### src/rtl/adc_serial_emu_if.sv
// rtl/adc_serial_emu_if.sv - WETOP control inputs and serial ADC outputs of the emulated converter
interface adc_serial_emu_if #(
    parameter int DATA_W = 16
);
    logic              rst_adc;
    logic              slp;
    logic [1:0]        pattern_sel;
    logic [DATA_W-1:0] cfg_const;
    logic              clk_s_d_out;
    logic              dout;
    logic              busy;
    logic [31:0]       frame_cnt;

    // master is the emulated converter, slave is the WETOP capture side
    modport master (
        input  rst_adc, slp, pattern_sel, cfg_const,
        output clk_s_d_out, dout, busy, frame_cnt
    );

    modport slave (
        output rst_adc, slp, pattern_sel, cfg_const,
        input  clk_s_d_out, dout, busy, frame_cnt
    );
endinterface

### src/rtl/adc_serial_emu.sv
// rtl/adc_serial_emu.sv - cycle-accurate sigma-delta ADC serial port emulator with deterministic patterns
module adc_serial_emu #(
    parameter int                DATA_W    = 16,
    parameter int                WAKE_CYC  = 8,
    parameter int                GAP_CYC   = 4,
    parameter logic [DATA_W-1:0] LFSR_SEED = 16'hACE1
) (
    input  logic             weClk,
    input  logic             rst_we,
    adc_serial_emu_if.master bus
);

    localparam int WAKE_W = $clog2(WAKE_CYC + 1);
    localparam int GAP_W  = $clog2(GAP_CYC + 1);
    localparam int BIT_W  = $clog2(DATA_W);
    localparam logic [DATA_W-1:0] ALT_INIT = {(DATA_W/2){2'b10}};

    typedef enum logic [1:0] {
        ST_SLEEP = 2'd0,
        ST_WAKE  = 2'd1,
        ST_SHIFT = 2'd2,
        ST_GAP   = 2'd3
    } state_t;

    state_t             state_q, state_d;
    logic [WAKE_W-1:0]  wake_cnt_q, wake_cnt_d;
    logic [GAP_W-1:0]   gap_cnt_q, gap_cnt_d;
    logic [BIT_W-1:0]   bit_idx_q, bit_idx_d;
    logic               phase_q, phase_d;
    logic [DATA_W-1:0]  shreg_q, shreg_d;
    logic [DATA_W-1:0]  ramp_q, ramp_d;
    logic [DATA_W-1:0]  lfsr_q, lfsr_d;
    logic [DATA_W-1:0]  alt_q, alt_d;
    logic [31:0]        frame_cnt_q, frame_cnt_d;
    logic               sclk_q, sclk_d;
    logic               dout_q, dout_d;
    logic               busy_q, busy_d;
    logic [DATA_W-1:0]  gen_val;
    logic               lfsr_fb;
    logic               load;

    assign lfsr_fb = lfsr_q[DATA_W-1] ^ lfsr_q[DATA_W-3] ^ lfsr_q[DATA_W-4] ^ lfsr_q[DATA_W-6];

    always_comb begin
        gen_val = ramp_q;
        case (bus.pattern_sel)
            2'd1:    gen_val = lfsr_q;
            2'd2:    gen_val = bus.cfg_const;
            2'd3:    gen_val = alt_q;
            default: gen_val = ramp_q;
        endcase
    end

    // Outputs are computed from the next state so they change on the same edge as the state
    always_comb begin
        state_d     = state_q;
        wake_cnt_d  = wake_cnt_q;
        gap_cnt_d   = gap_cnt_q;
        bit_idx_d   = bit_idx_q;
        phase_d     = phase_q;
        shreg_d     = shreg_q;
        ramp_d      = ramp_q;
        lfsr_d      = lfsr_q;
        alt_d       = alt_q;
        frame_cnt_d = frame_cnt_q;
        sclk_d      = 1'b0;
        dout_d      = 1'b0;
        load        = 1'b0;

        case (state_q)
            ST_SLEEP: begin
                if (!bus.slp) begin
                    state_d    = ST_WAKE;
                    wake_cnt_d = '0;
                end
            end
            ST_WAKE: begin
                if (bus.slp)                                   state_d    = ST_SLEEP;
                else if (wake_cnt_q == WAKE_W'(WAKE_CYC))       load       = 1'b1;
                else                                           wake_cnt_d = wake_cnt_q + 1'b1;
            end
            ST_SHIFT: begin
                if (!phase_q) begin
                    phase_d = 1'b1;
                    sclk_d  = 1'b1;
                    dout_d  = shreg_q[DATA_W-1];
                end else if (bit_idx_q == BIT_W'(DATA_W - 1)) begin
                    // every generator steps on frame completion, selected or not
                    state_d     = ST_GAP;
                    gap_cnt_d   = '0;
                    frame_cnt_d = frame_cnt_q + 32'd1;
                    ramp_d      = ramp_q + 1'b1;
                    lfsr_d      = {lfsr_q[DATA_W-2:0], lfsr_fb};
                    alt_d       = ~alt_q;
                end else begin
                    phase_d   = 1'b0;
                    bit_idx_d = bit_idx_q + 1'b1;
                    shreg_d   = shreg_q << 1;
                    dout_d    = shreg_q[DATA_W-2];
                end
            end
            ST_GAP: begin
                if (bus.slp)                                   state_d   = ST_SLEEP;
                else if (gap_cnt_q == GAP_W'(GAP_CYC - 1))      load      = 1'b1;
                else                                           gap_cnt_d = gap_cnt_q + 1'b1;
            end
            default: state_d = ST_SLEEP;
        endcase

        if (load) begin
            state_d   = ST_SHIFT;
            shreg_d   = gen_val;
            bit_idx_d = '0;
            phase_d   = 1'b0;
            dout_d    = gen_val[DATA_W-1];
        end

        if (bus.rst_adc) begin
            state_d     = ST_SLEEP;
            wake_cnt_d  = '0;
            gap_cnt_d   = '0;
            bit_idx_d   = '0;
            phase_d     = 1'b0;
            shreg_d     = '0;
            ramp_d      = '0;
            lfsr_d      = LFSR_SEED;
            alt_d       = ALT_INIT;
            frame_cnt_d = '0;
            sclk_d      = 1'b0;
            dout_d      = 1'b0;
        end

        busy_d = (state_d != ST_SLEEP);
    end

    always_ff @(posedge weClk or posedge rst_we) begin
        if (rst_we) begin
            state_q     <= ST_SLEEP;
            wake_cnt_q  <= '0;
            gap_cnt_q   <= '0;
            bit_idx_q   <= '0;
            phase_q     <= 1'b0;
            shreg_q     <= '0;
            ramp_q      <= '0;
            lfsr_q      <= LFSR_SEED;
            alt_q       <= ALT_INIT;
            frame_cnt_q <= '0;
            sclk_q      <= 1'b0;
            dout_q      <= 1'b0;
            busy_q      <= 1'b0;
        end else begin
            state_q     <= state_d;
            wake_cnt_q  <= wake_cnt_d;
            gap_cnt_q   <= gap_cnt_d;
            bit_idx_q   <= bit_idx_d;
            phase_q     <= phase_d;
            shreg_q     <= shreg_d;
            ramp_q      <= ramp_d;
            lfsr_q      <= lfsr_d;
            alt_q       <= alt_d;
            frame_cnt_q <= frame_cnt_d;
            sclk_q      <= sclk_d;
            dout_q      <= dout_d;
            busy_q      <= busy_d;
        end
    end

    assign bus.clk_s_d_out = sclk_q;
    assign bus.dout        = dout_q;
    assign bus.busy        = busy_q;
    assign bus.frame_cnt   = frame_cnt_q;

endmodule

### src/flat_wrapper.sv
// flat-port wrapper written by rule: the top's interface ports become plain ports
module adc_serial_emu_flat 
#(
    parameter int                DATA_W    = 16,
    parameter int                WAKE_CYC  = 8,
    parameter int                GAP_CYC   = 4,
    parameter logic [DATA_W-1:0] LFSR_SEED = 16'hACE1
)
  (weClk, rst_we, bus_rst_adc, bus_slp, bus_pattern_sel, bus_cfg_const, bus_clk_s_d_out, bus_dout, bus_busy, bus_frame_cnt);
  adc_serial_emu_if #(.DATA_W(DATA_W)) bus_i ();
  input  logic weClk;
  input  logic rst_we;
  input wire logic [$bits(bus_i.rst_adc)-1:0] bus_rst_adc;
  input wire logic [$bits(bus_i.slp)-1:0] bus_slp;
  input wire logic [$bits(bus_i.pattern_sel)-1:0] bus_pattern_sel;
  input wire logic [$bits(bus_i.cfg_const)-1:0] bus_cfg_const;
  output wire logic [$bits(bus_i.clk_s_d_out)-1:0] bus_clk_s_d_out;
  output wire logic [$bits(bus_i.dout)-1:0] bus_dout;
  output wire logic [$bits(bus_i.busy)-1:0] bus_busy;
  output wire logic [$bits(bus_i.frame_cnt)-1:0] bus_frame_cnt;
  assign bus_i.rst_adc = bus_rst_adc;
  assign bus_i.slp = bus_slp;
  assign bus_i.pattern_sel = bus_pattern_sel;
  assign bus_i.cfg_const = bus_cfg_const;
  assign bus_clk_s_d_out = bus_i.clk_s_d_out;
  assign bus_dout = bus_i.dout;
  assign bus_busy = bus_i.busy;
  assign bus_frame_cnt = bus_i.frame_cnt;
  adc_serial_emu #(.DATA_W(DATA_W), .WAKE_CYC(WAKE_CYC), .GAP_CYC(GAP_CYC), .LFSR_SEED(LFSR_SEED)) u_core (.weClk(weClk), .rst_we(rst_we), .bus(bus_i));
endmodule
### config.mk
export PLATFORM = ihp-sg13g2
export DESIGN_NAME = adc_serial_emu_flat
export DESIGN_NICKNAME = d
export VERILOG_FILES = /design/src/rtl/adc_serial_emu_if.sv /design/src/rtl/adc_serial_emu.sv /design/src/flat_wrapper.sv
export SDC_FILE = /design/constraint.sdc
export NUM_CORES = 1
export LEC_CHECK = 0
export CELL_PAD_IN_SITES_DETAIL_PLACEMENT = 1
export CELL_PAD_IN_SITES_GLOBAL_PLACEMENT = 1
export CORE_MARGIN = 22
export CORE_UTILIZATION = 55
export DETAILED_ROUTE_END_ITERATION = 6
export DONT_BUFFER_PORTS = 1
export GPL_ROUTABILITY_DRIVEN = 0
export GPL_TIMING_DRIVEN = 1
export PLACE_DENSITY_LB_ADDON = 0.05
export SLEW_MARGIN = 20
export SYNTH_ARGS = -nofsm -noshare
export SYNTH_HDL_FRONTEND = slang
export SYNTH_SLANG_ARGS = --single-unit
### constraint.sdc
create_clock -name weClk -period 3.8 [get_ports weClk]
set_input_delay 0.57 -clock weClk [delete_from_list [all_inputs] [get_ports weClk]]
set_output_delay 0.57 -clock weClk [all_outputs]
set_load 0.05 [all_outputs]
After elaboration in Yosys (flattened, before gate mapping)
Index checks and enable logic that the tools add are counted.
{"block": "word_totals", "out_inout_bits": 35, "romBits": 0, "mem_bits_rw": 0, "latchBits": 0, "wordCells": 116, "register_bits": 113, "n_memories": 0}
{"block": "op_classes", "eq_ne": 17, "div": 0, "n_reduce_logical": 14, "add_sub_neg": 5, "mul": 0, "magnitude_cmp": 0, "n_mux": 63, "bitwise_logic": 4, "shifts": 0}
{"cell": "$mux W16", "n": 17}
{"cell": "$mux W32", "n": 4}
{"cell": "$pmux W16 S3", "n": 1}
{"cell": "$mux W4", "n": 9}
{"cell": "$add A32 B1 Y32 const B", "n": 1}
{"cell": "$mux W1", "n": 17}
{"cell": "$add A16 B1 Y16 const B", "n": 1}
{"cell": "$not A16 Y16", "n": 1}
{"cell": "$mux W3", "n": 5}
{"cell": "$ne A3 B3 Y1 const B", "n": 5}
{"cell": "$mux W2", "n": 6}
{"cell": "$reduce_bool A3 Y1", "n": 4}
{"cell": "$ne A3 B2 Y1 const B", "n": 3}
{"cell": "$add A4 B1 Y4 const B", "n": 2}
{"cell": "$eq A2 B2 Y1 const B", "n": 4}
{"cell": "$eq A4 B4 Y1 const B", "n": 2}
{"cell": "$pmux W4 S2", "n": 1}
{"cell": "$reduce_bool A2 Y1", "n": 4}
{"cell": "$pmux W2 S3", "n": 1}
{"cell": "$pmux W3 S2", "n": 1}
{"cell": "$reduce_and A3 Y1", "n": 2}
{"cell": "$reduce_and A5 Y1", "n": 1}
{"cell": "$eq A2 B1 Y1 const B", "n": 2}
{"cell": "$reduce_and A4 Y1", "n": 1}
{"cell": "6 further kinds", "n": 8}

Depth between registers and ports, before layout
Gate-level depths: netlist (run 1).
{"block": "depth", "depth_word": 7, "mapped_depth": 9}

Least setup slack after synthesis (run 1)
Ideal clock, no wire load.
{"block": "synth_timing", "kind": "input to register", "start": "input port bus_pattern_sel[0]", "end": "register u_core.shreg_q[6]", "setup_time_ps": 126, "path_buffers": 2, "path_slack_ps": 2203, "path_stages": 5, "t_arrival_ps": 1471, "required_ps": 3674, "path_cell_list": "buf_2 > buf_1 > mux4_1 > nor2_1 > nor3_1"}
{"block": "synth_between", "elab_chain_len": 4}
{"element": "from (decl)", "line": "flat_wrapper.sv:15", "rtl": "input wire logic [$bits(bus_i.pattern_sel)-1:0] bus_pattern_sel;"}
{"element": "$eq A2 B2 Y1 / $eq A2 B1 Y1 (equally long branches)", "line": "adc_serial_emu.sv:46", "rtl": "case (bus.pattern_sel)"}
{"element": "$pmux W16 S3 *", "line": "adc_serial_emu.sv:46"}
{"element": "$mux W16 *", "line": "adc_serial_emu.sv:110", "rtl": "if (load) begin"}
{"element": "$mux W16 *", "line": "adc_serial_emu.sv:118", "rtl": "if (bus.rst_adc) begin"}
{"element": "to (signal assigned)", "line": "adc_serial_emu.sv:157", "rtl": "shreg_q <= shreg_d;"}
{"element": "to (decl)", "line": "adc_serial_emu.sv:30", "rtl": "logic [DATA_W-1:0] shreg_q, shreg_d;"}
Every way passes the cells marked *; elsewhere a longest branch is shown, timed or not.
A chain may end at the register's enable or synchronous reset.

Worst setup path in the final report (run 1)
{"block": "layout_timing", "start": "register u_core.bit_idx_q[2]", "end": "register u_core.ramp_q[1]"}
{"block": "layout_between", "elab_chain_len": 3}
{"element": "from (decl)", "line": "adc_serial_emu.sv:28", "rtl": "logic [BIT_W-1:0] bit_idx_q, bit_idx_d;"}
{"element": "from (signal assigned)", "line": "adc_serial_emu.sv:155", "rtl": "bit_idx_q <= bit_idx_d;"}
{"element": "$eq A4 B4 Y1", "line": "adc_serial_emu.sv:87", "rtl": "end else if (bit_idx_q == BIT_W'(DATA_W - 1)) begin"}
{"element": "$reduce_bool A2 Y1 (no line)"}
{"element": "$reduce_and A3 Y1 (no line)"}
{"element": "to (signal assigned)", "line": "adc_serial_emu.sv:158", "rtl": "ramp_q <= ramp_d;"}
{"element": "to (decl)", "line": "adc_serial_emu.sv:31", "rtl": "logic [DATA_W-1:0] ramp_q, ramp_d;"}
Every way passes these cells.

==> flow_summary_export.csv, run 1 <==
group,metric,value,unit
die,core,18900,um2
logic_synthesis,synth_xor_area_share,9.30,%
die,start_util,56.2,%
global_route,grt_pass1_wl,31800,um
pwr,p_sw,526,uW
global_route,grt_overflow,0,
placement,postPlaceCellArea,10500,um2
critical_path,cp.arrival,2.47,ns
job,cap_violations,0,
pwr,total_power,3.42,mW
die,nWellTaps,0,
global_route,grt_use_total,8.29,%
min_path,min_path_type,"input port to register",
cts,h-tree-depth,5,
cts,root_buffer,"buf_8",
die,die_h,183,um
timing,max-slew-margin-rel,78.2,%
pwr,p_per_area,282,nW/um2
pwr,p_sw_share,15.4,%
routing,totalWireLength,20000,um
routing,routedWlPerCell,30.8,um
cells_and_area,post-route-util,64.2,%
timing,fin_crit_sh,58.8,%
global_route,grt_max_degree,108,
timing,tightest_slew,0.547,ns
cts,clock_path_buffers,3,
die,die_w,183,um
placement,io_buffers,0,
logic_synthesis,synth_nets,613,
cells_and_area,layout.cells.non_filler,650,
logic_synthesis,synthSimpleGateAreaFrac,21.8,%
logic_synthesis,ys_warn_count,1,
logic_synthesis,synth-seq-cells,113,
cells_and_area,num_antenna_cells,0,
timing,finalClockSkew,0.00540,ns
global_route,metal2_usage,21.5,%
cts,cts_resized,0,
routing,firstDrtPassIters,4,
pwr,power.leakage,437,nW
timing,hold_viol,0,
timing,maxSlewViolCount,0,
cts,post-cts-setup-buffers,0,
cts,ctsHoldBuffers,0,
global_route,grtUsagemetal4,0.0948,%
cells_and_area,nNetsFinal,659,
logic_synthesis,synth-compound-area-share,3.83,%
critical_path,worstSetupEndpointType,"register",
cells_and_area,stdcell_area,12100,um2
timing,rsz0062_at_grt,"false",
timing,period_minus_slack,2.23,ns
cells_and_area,syn2layout_area_growth,14.2,%
global_route,grt-busiest-layer,"Metal2",
timing,setup_viol,0,
cts,cts.sinks,113,
die,io_pins,57,
pwr,peakVddDrop,0.00305,V
critical_path,start_kind,"register",
status,status,"finished, violations left",
global_route,grt_antenna_before_repair,0,
pwr,p_int,2.89,mW
logic_synthesis,syn_inst,591,
cts,path_clk_slew,0.02,ns
critical_path,required,4.04,ns
routing,route.detailed.drc,0,
logic_synthesis,synth.distinct_cells,31,
pwr,seq_power_share,47.3,%
global_route,grt_use_metal3,12.6,%
placement,dp.cells,586,
cells_and_area,drive_above_1_share,8.46,%
global_route,grt_pass1_vias,4559,
status,violations,"max-fanout violations",
cts,clk_latency,0.36,ns
timing,whs,0.275,ns
routing,drtIter0Drc,230,
critical_path,path_class,"register to register",
logic_synthesis,syn_area,10600,um2
routing,antenna_left,0,
timing,setup_tns,0,ns
logic_synthesis,avgSynthCellArea,18.0,um2
logic_synthesis,muxShareOfSynthArea,8.48,%
routing,vias,4314,
placement,dp_slack,1.60,ns
logic_synthesis,synth_comb_area_leader,"simple AND/OR/NAND/NOR gates",
cts,cts_tree,"done",
routing,routed_via_density,6.64,
logic_synthesis,synth_seq_area_share,52.2,%
die,row_count,36,
timing,clock.fmax,0.448,GHz
pwr,combPwrFrac,1.3,%
critical_path,path_max_fanout,8,
die,dieArea,33500,um2
placement,place_hpwl,13400,um
cts,cts_buffers,49,
timing,setup_ws,1.57,ns
pwr,clockPowerShare,51.5,%
timing,drv_fanout,1,
## path summary, 6_finish.rpt
kind,depth (start not counted),slack (ns),from,to
max,9,1.57,u_core.bit_idx_q[2],u_core.ramp_q[1]
min,1,0.28,bus_rst_adc,u_core.gap_cnt_q[0]
max reg2reg,9,1.57,u_core.bit_idx_q[2],u_core.ramp_q[1]
min reg2reg,2,0.28,u_core.gap_cnt_q[2],u_core.gap_cnt_q[2]
max in group asynchronous,4,2.52,rst_we,u_core.ramp_q[5]
min in group asynchronous,1,0.50,rst_we,u_core.bus.frame_cnt[23]
## cell type report
class | instances | area [um2]
fill | 1110 | 6760
sequential | 113 | 5540
multi-input combinational | 412 | 4600
clock buffer | 49 | 1500
timing repair buffer | 36 | 261
inverter | 25 | 136
clock inverter | 15 | 81.6
## cell usage after synthesis, drive strengths merged
cell	n	area, um2
a21o	2	25.4
a21oi	28	259
a22oi	2	21.7
and2	7	63.5
and3	4	50.8
and4	4	58.1
buf	41	336
dfrbpq	113	5540
inv	25	136
mux2	16	290
mux4	16	610
nand2	36	261
nand2b	8	72.6
nand3	21	191
nand3b	4	50.8
nand4	21	229
nor2	122	885
nor2b	7	63.5
nor3	24	232
nor4	6	98.0
o21ai	11	99.8
or2	3	27.2
or3	1	12.7
or4	1	14.5
xnor2	28	406
xor2	40	581
## power by group through the flow
stage	clock [mW]	sequential [mW]	combinational, mW
3_5_place_dp	0	1.63	0.0441
3_3_place_gp	0	1.63	0.0432
5_1_grt	1.83	1.61	0.0473
4_1_cts	1.77	1.61	0.0445
6_report	1.76	1.61	0.0436
2_1_floorplan	0	1.63	0.0475
## sequential cells by signal (all words and copies together), names as in the netlist
name                    cells
u_core.state_q              2
u_core.lfsr_q              16
u_core.bus.clk_s_d_out      1
u_core.ramp_q              16
u_core.bus.dout             1
u_core.shreg_q             16
u_core.bit_idx_q            4
u_core.bus.busy             1
u_core.wake_cnt_q           4
u_core.phase_q              1
u_core.gap_cnt_q            3
u_core.alt_q               16
u_core.bus.frame_cnt       32
## kinds of logic (layout without fill, tap and decap cells)
| group | Yosys count | after routing |
|---|---|---|
| buffers and inverters | 66 | 125 |
| AO/OA/AOI/OAI | 43 | 43 |
| AND/OR/NAND/NOR | 269 | 269 |
| multiplexers | 32 | 32 |
| XOR/XNOR | 68 | 68 |
| flip-flops | 113 | 113 |
## layout by cell type, fill, tap and decap left out, drive strengths merged
master,n
buf,85
xnor2,28
and3,4
nand2b,8
or3,1
xor2,40
nand4,21
and4,4
nand3,21
mux2,16
nand2,36
nor3,24
a21oi,28
and2,7
o21ai,11
mux4,16
or2,3
or4,1
a21o,2
dfrbpq,113
nor2,122
nor2b,7
a22oi,2
inv,40
nand3b,4
nor4,6
## routing by layer
layer   vias to the layer above  routed length (um)
Metal1                     2199                   -
Metal2                     2066               11000
Metal3                       47                8680
Metal4                        2                 289
Metal5                        -                   6
## critical path, cell delays in order, from the launching register on
cell and delay (ns):
dfrbpq_1 0.21, nand4_1 0.43, nor2_1 0.39, buf_1 0.24
buf_1 0.16, buf_1 0.20, buf_1 0.23, nand2_1 0.10
xor2_1 0.11, nor2_1 0.05
Note: power is estimated with default switching activity, not from simulation.
==> run 2: changes to the inputs <==
Settings changed: CORE_UTILIZATION 55 to 46.
Clock period 3.8 ns to 2 ns, I/O delays scaled along.
==> flow_summary_export.csv, run 2 (synthesis gave the netlist of run 1 again) <==
group,metric,value,unit
cells_and_area,stdcell_area,12300,um2
routing,route.detailed.drc,0,
critical_path,required,2.25,ns
timing,clock.fmax,0.602,GHz
cts,h-tree-depth,5,
cts,clock_path_buffers,3,
cts,cts.sinks,113,
die,die_h,196,um
critical_path,path_class,"register to register",
critical_path,start_kind,"register",
timing,drv_fanout,1,
global_route,grt_overflow,0,
job,cap_violations,0,
timing,hold_viol,6,
timing,tightest_slew,0.475,ns
pwr,p_per_area,528,nW/um2
placement,io_buffers,0,
routing,drtIter0Drc,143,
cts,root_buffer,"buf_8",
status,violations,"negative hold slack, max-fanout violations",
pwr,power.leakage,645,nW
cells_and_area,nNetsFinal,679,
die,core,22400,um2
timing,max-slew-margin-rel,81.0,%
timing,setup_tns,0,ns
die,die_w,196,um
cells_and_area,largest_reg_flops,32,
global_route,grt_pass1_wl,32000,um
routing,firstDrtPassIters,4,
cells_and_area,syn2layout_area_growth,15.9,%
cts,clk_latency,0.38,ns
cells_and_area,drive_above_1_share,8.81,%
timing,whs,-0.00406,ns
timing,setup_viol,0,
pwr,peakVddDrop,0.00549,V
cells_and_area,layout_commonest_cell,"nor2_1",
global_route,grt_antenna_before_repair,0,
cts,cts_tree,"done",
cells_and_area,layout_common_cells,"nor2_1 (122), dfrbpq_1 (113), buf_1 (51), xor2_1 (40), inv_1 (39)",
critical_path,path_max_fanout,8,
die,io_pins,57,
critical_path,cp.arrival,1.91,ns
routing,vias,4224,
status,status,"finished, violations left",
timing,maxSlewViolCount,0,
cts,cts_buffers,49,
cts,path_clk_slew,0.02,ns
timing,rsz0062_at_grt,"false",
routing,routedWlPerCell,30.2,um
critical_path,worstSetupEndpointType,"register",
die,nWellTaps,0,
cts,cts_resized,0,
global_route,grt_max_degree,108,
routing,antenna_left,0,
routing,routed_via_density,6.30,
global_route,grt_use_total,7.25,%
cells_and_area,num_antenna_cells,0,
global_route,grt_pass1_vias,4711,
die,dieArea,38400,um2
placement,postPlaceCellArea,10700,um2
timing,finalClockSkew,0.0207,ns
die,start_util,47.5,%
timing,fin_crit_sh,83.1,%
timing,period_minus_slack,1.66,ns
placement,place_hpwl,14300,um
min_path,min_path_type,"input port to register",
routing,totalWireLength,20200,um
die,row_count,39,
==> run 2: cell count changes in the layout (fill, tap and decap cells not counted) <==
cell / delta
buf_2: +3
buf_1: +15
dlygate4sd3_1: +2
inv_2: +1
inv_1: -1
==> run 2: cell type report <==
| class | instances | area, um2 |
|---|---|---|
| multi-input combinational | 412 | 4600 |
| timing repair buffer | 56 | 430 |
| sequential | 113 | 5540 |
| clock buffer | 49 | 1500 |
| inverter | 25 | 138 |
| clock inverter | 15 | 81.6 |
| fill | 1398 | 10100 |
==> run 2: power by group <==
part	internal [mW]	switching, mW
registers	3.06	0.00368
clock network	2.39	0.941
logic	0.0422	0.0455
total	5.50	0.990
==> run 2: what timing repair did <==
item	in CTS	in global routing
hold buffers	0	2
hold endpoints to repair	0	2
setup buffers	0	0
==> run 2: path summary, 6_finish.rpt <==
kind	start	endpoint	depth (start not counted)	slack [ns]
setup / recovery	u_core.state_q[1]	u_core.shreg_q[5]	7	0.34
hold / removal	bus_rst_adc	u_core.bus.frame_cnt[30]	1	-0.004
setup reg to reg	u_core.state_q[1]	u_core.shreg_q[5]	7	0.34
hold reg to reg	u_core.gap_cnt_q[2]	u_core.gap_cnt_q[2]	2	0.29
max in group asynchronous	rst_we	u_core.shreg_q[15]	4	1.27
min in group asynchronous	rst_we	u_core.lfsr_q[6]	1	0.16
==> run 2: stage by stage <==
step / utilization (%) / power (mW) / std cells / worst slack (ns)
2_1_floorplan: - / 3.18 / 591 / 0.502
3_3_place_gp: 47.7 / 3.18 / 604 / 0.431
3_5_place_dp: 47.7 / 3.18 / 604 / 0.363
4_1_cts: 54.8 / 6.51 / 668 / 0.356
5_1_grt: 55.0 / 6.66 / 670 / 0.148
6_report: 55.0 / 6.49 / 670 / 0.338
==> run 2: critical path, cell delays in order, from the launching register on <==
cell and delay, ns:
dfrbpq_1 0.25, nand3b_1 0.36, nor2_1 0.15, buf_1 0.21
buf_1 0.25, mux2_1 0.21, nor2_1 0.07, nor3_1 0.04
==> run 2: layer usage <==
| layer | GRT usage [%] | vias up | wire, um | part of all wire [%] |
|---|---|---|---|---|
| Metal2 | 18.1 | 1954 | 11100 | 55 |
| Metal5 | 0 | - | 37 | 0.18 |
| Metal4 | 0 | 2 | 182 | 0.90 |
| Metal1 | - | 2236 | - | - |
| Metal3 | 11.7 | 32 | 8940 | 44 |
==> run 3: changes to the inputs <==
Settings changed: ABC_AREA set to 1, CORE_UTILIZATION 46 to 49.
Clock period 2 ns to 1.6 ns, I/O delays scaled along.
==> flow_summary_export.csv, run 3 <==
group,metric,value,unit
status,status,"finished, violations left",
status,violations,"max-fanout violations, negative setup slack",
cts,cts.sinks,113,
logic_synthesis,ys_warn_count,1,
logic_synthesis,synth-seq-cells,113,
timing,setup_viol,23,
logic_synthesis,syn_inst,661,
routing,dr_wl_metal4,1170,um
critical_path,crit_chain,"nand2_2, nor3_2, nand4_1, nor3_2, buf_1, nand4_1, nor3_2, nand3_1, buf_4, nor2_2, nand2_2, nor3_2, buf_2, nand3_1, nand2_2, a21oi_2",
logic_synthesis,synth_top_area_share,55.1,%
min_path,min_path_type,"input port to register",
global_route,grt_antenna_before_repair,0,
routing,metal2Wirelength,14100,um
global_route,grt_max_degree,17,
cells_and_area,num_antenna_cells,0,
pwr,peakVddDrop,0.00831,V
timing,clock.fmax,0.498,GHz
die,core,20000,um2
placement,io_buffers,0,
logic_synthesis,synthTopCellsByCount,"dfrbpq_1 (113), nand2_1 (100), inv_1 (99)",
routing,drtIter0Drc,339,
timing,rsz0062_at_grt,"true",
placement,postPlaceCellArea,10900,um2
global_route,grt_pass1_vias,5649,
timing,finalClockSkew,0.00916,ns
cells_and_area,largest_reg_flops,32,
critical_path,path_max_fanout,3,
timing,tightest_slew,0.339,ns
global_route,grt_pass1_wl,39800,um
pwr,p_per_area,638,nW/um2
logic_synthesis,synth.distinct_cells,27,
logic_synthesis,syn_area,10100,um2
routing,totalWireLength,25600,um
die,start_util,50.2,%
logic_synthesis,synth.most_common_cell,"dfrbpq_1",
critical_path,path_class,"register to register",
cts,clock_path_buffers,3,
logic_synthesis,synth_top_area_cell,"dfrbpq_1",
cells_and_area,layout_common_cells,"buf_1 (135), dfrbpq_1 (107), inv_1 (101), nand2_1 (93), o21ai_1 (81)",
logic_synthesis,avgSynthCellArea,15.2,um2
cells_and_area,stdcell_area,12900,um2
pwr,power.leakage,434,nW
timing,drv_fanout,1,
routing,antenna_left,0,
routing,metal3RoutedLength,10300,um
cts,cts_tree,"done",
cts,clk_latency,0.37,ns
timing,maxSlewViolCount,0,
critical_path,slowest_delay,0.19,ns
cts,path_clk_slew,0.02,ns
die,die_w,187,um
cells_and_area,syn2layout_area_growth,28.3,%
routing,routedWlPerCell,29.7,um
timing,max-slew-margin-rel,86.5,%
logic_synthesis,synth_nets,683,
timing,hold_viol,0,
logic_synthesis,synth_seq_area_share,55.1,%
cts,cts_buffers,49,
die,dieArea,35100,um2
cts,root_buffer,"buf_8",
die,nWellTaps,0,
logic_synthesis,synth_flop_cell,"dfrbpq_1",
die,io_pins,57,
timing,fin_crit_sh,126,%
critical_path,cpMaxStageDelayCell,"dfrbpq_2",
timing,period_minus_slack,2.01,ns
placement,dp_slack,-0.172,ns
cells_and_area,nNetsFinal,870,
routing,route.detailed.drc,0,
timing,setup_ws,-0.410,ns
critical_path,path_common_cell,"nor3_2",
die,row_count,37,
routing,routed_via_density,6.33,
placement,place_hpwl,17100,um
routing,firstDrtPassIters,5,
global_route,grt_use_total,9.78,%
critical_path,worstSetupEndpointType,"register",
critical_path,required,1.84,ns
cts,h-tree-depth,5,
critical_path,start_kind,"register",
die,die_h,187,um
logic_synthesis,synth.area.top_cells,"dfrbpq_1 (55%), o21ai_1 (7.3%), nand2_1 (7.2%), inv_1 (5.4%), a21oi_1 (5.2%)",
routing,vias,5446,
critical_path,cp.arrival,2.25,ns
global_route,grt_overflow,0,
job,cap_violations,0,
cells_and_area,drive_above_1_share,15.6,%
cells_and_area,layout_commonest_cell,"buf_1",
-- run 3: worst paths after layout --
path	from	to	slack (ns)	cells after the start
worst max-delay path	u_core.bus.frame_cnt[1]	u_core.bus.frame_cnt[28]	-0.41	16
worst min-delay path	bus_slp	u_core.wake_cnt_q[0]	0.06	2
worst max register to register	u_core.bus.frame_cnt[1]	u_core.bus.frame_cnt[28]	-0.41	16
worst min register to register	u_core.phase_q	u_core.bus.clk_s_d_out	0.28	1
max in group asynchronous	rst_we	u_core.shreg_q[8]	0.99	3
min in group asynchronous	rst_we	u_core.ramp_q[0]	0.21	2
-- run 3: worst max-delay path: cells and delay by family, from the launching register on --
| family | cells | cell delay, ns |
|---|---|---|
| simple gates | 12 | 1.33 |
| buf+inv | 3 | 0.34 |
| flops | 1 | 0.19 |
| compound gates | 1 | 0.03 |
-- run 3: power breakdown --
part,internal [mW],switching (mW),total [mW]
logic,0.0480,0.132,0.180
registers,3.85,0.0105,3.86
clock network,2.99,1.20,4.19
total,6.88,1.35,8.23
-- run 3: layout make-up --
cell class,count,area (um2)
Clock buffer,49,1500
Clock inverter,15,81.6
Fill cell,1308,7110
Inverter,99,566
Multi-Input combinational cell,424,3880
Sequential cell,113,5550
Timing Repair Buffer,161,1320
-- run 3: cell families after synthesis --
| kind of cell | after synthesis | share of synthesized area (%) |
|---|---|---|
| buf+inv | 124 | 7.24 |
| compound gates | 174 | 16.6 |
| xor+xnor | 3 | 0.433 |
| simple gates | 246 | 20.5 |
| flops | 113 | 55.1 |
| mux | 1 | 0.181 |
-- run 3: stage by stage --
step	util, %	instances	hold slack (ns)	TNS [ns]	power [mW]
finish	64.5	861	0.0564	-5.60	8.23
global route	64.5	861	0.0402	-10.02	8.41
CTS	64.0	864	0.0350	-1.73	8.21
detailed placement	54.7	770	0.277	-1.16	4.06
global placement	54.7	770	0.269	-0.454	4.05
floorplan	-	661	0.258	-2.26	3.99
-- run 3: routing by layer --
layer / GRT usage (%) / share of wire, % / vias up
Metal1: - / - / 2683
Metal2: 26.4 / 55 / 2612
Metal3: 13.7 / 40 / 151
Metal4: 0.556 / 4.6 / 0
Metal5: 0 / 0 / -
-- run 3: timing repair --
| action | in CTS | in global routing |
|---|---|---|
| resized for setup | 15 | 33 |
| pin swaps | 9 | 18 |
| setup buffers | 30 | 13 |
| hold buffers | 1 | 0 |
| hold endpoints to repair | 6 | 0 |
| endpoints found under the setup margin | 12 | 61 |
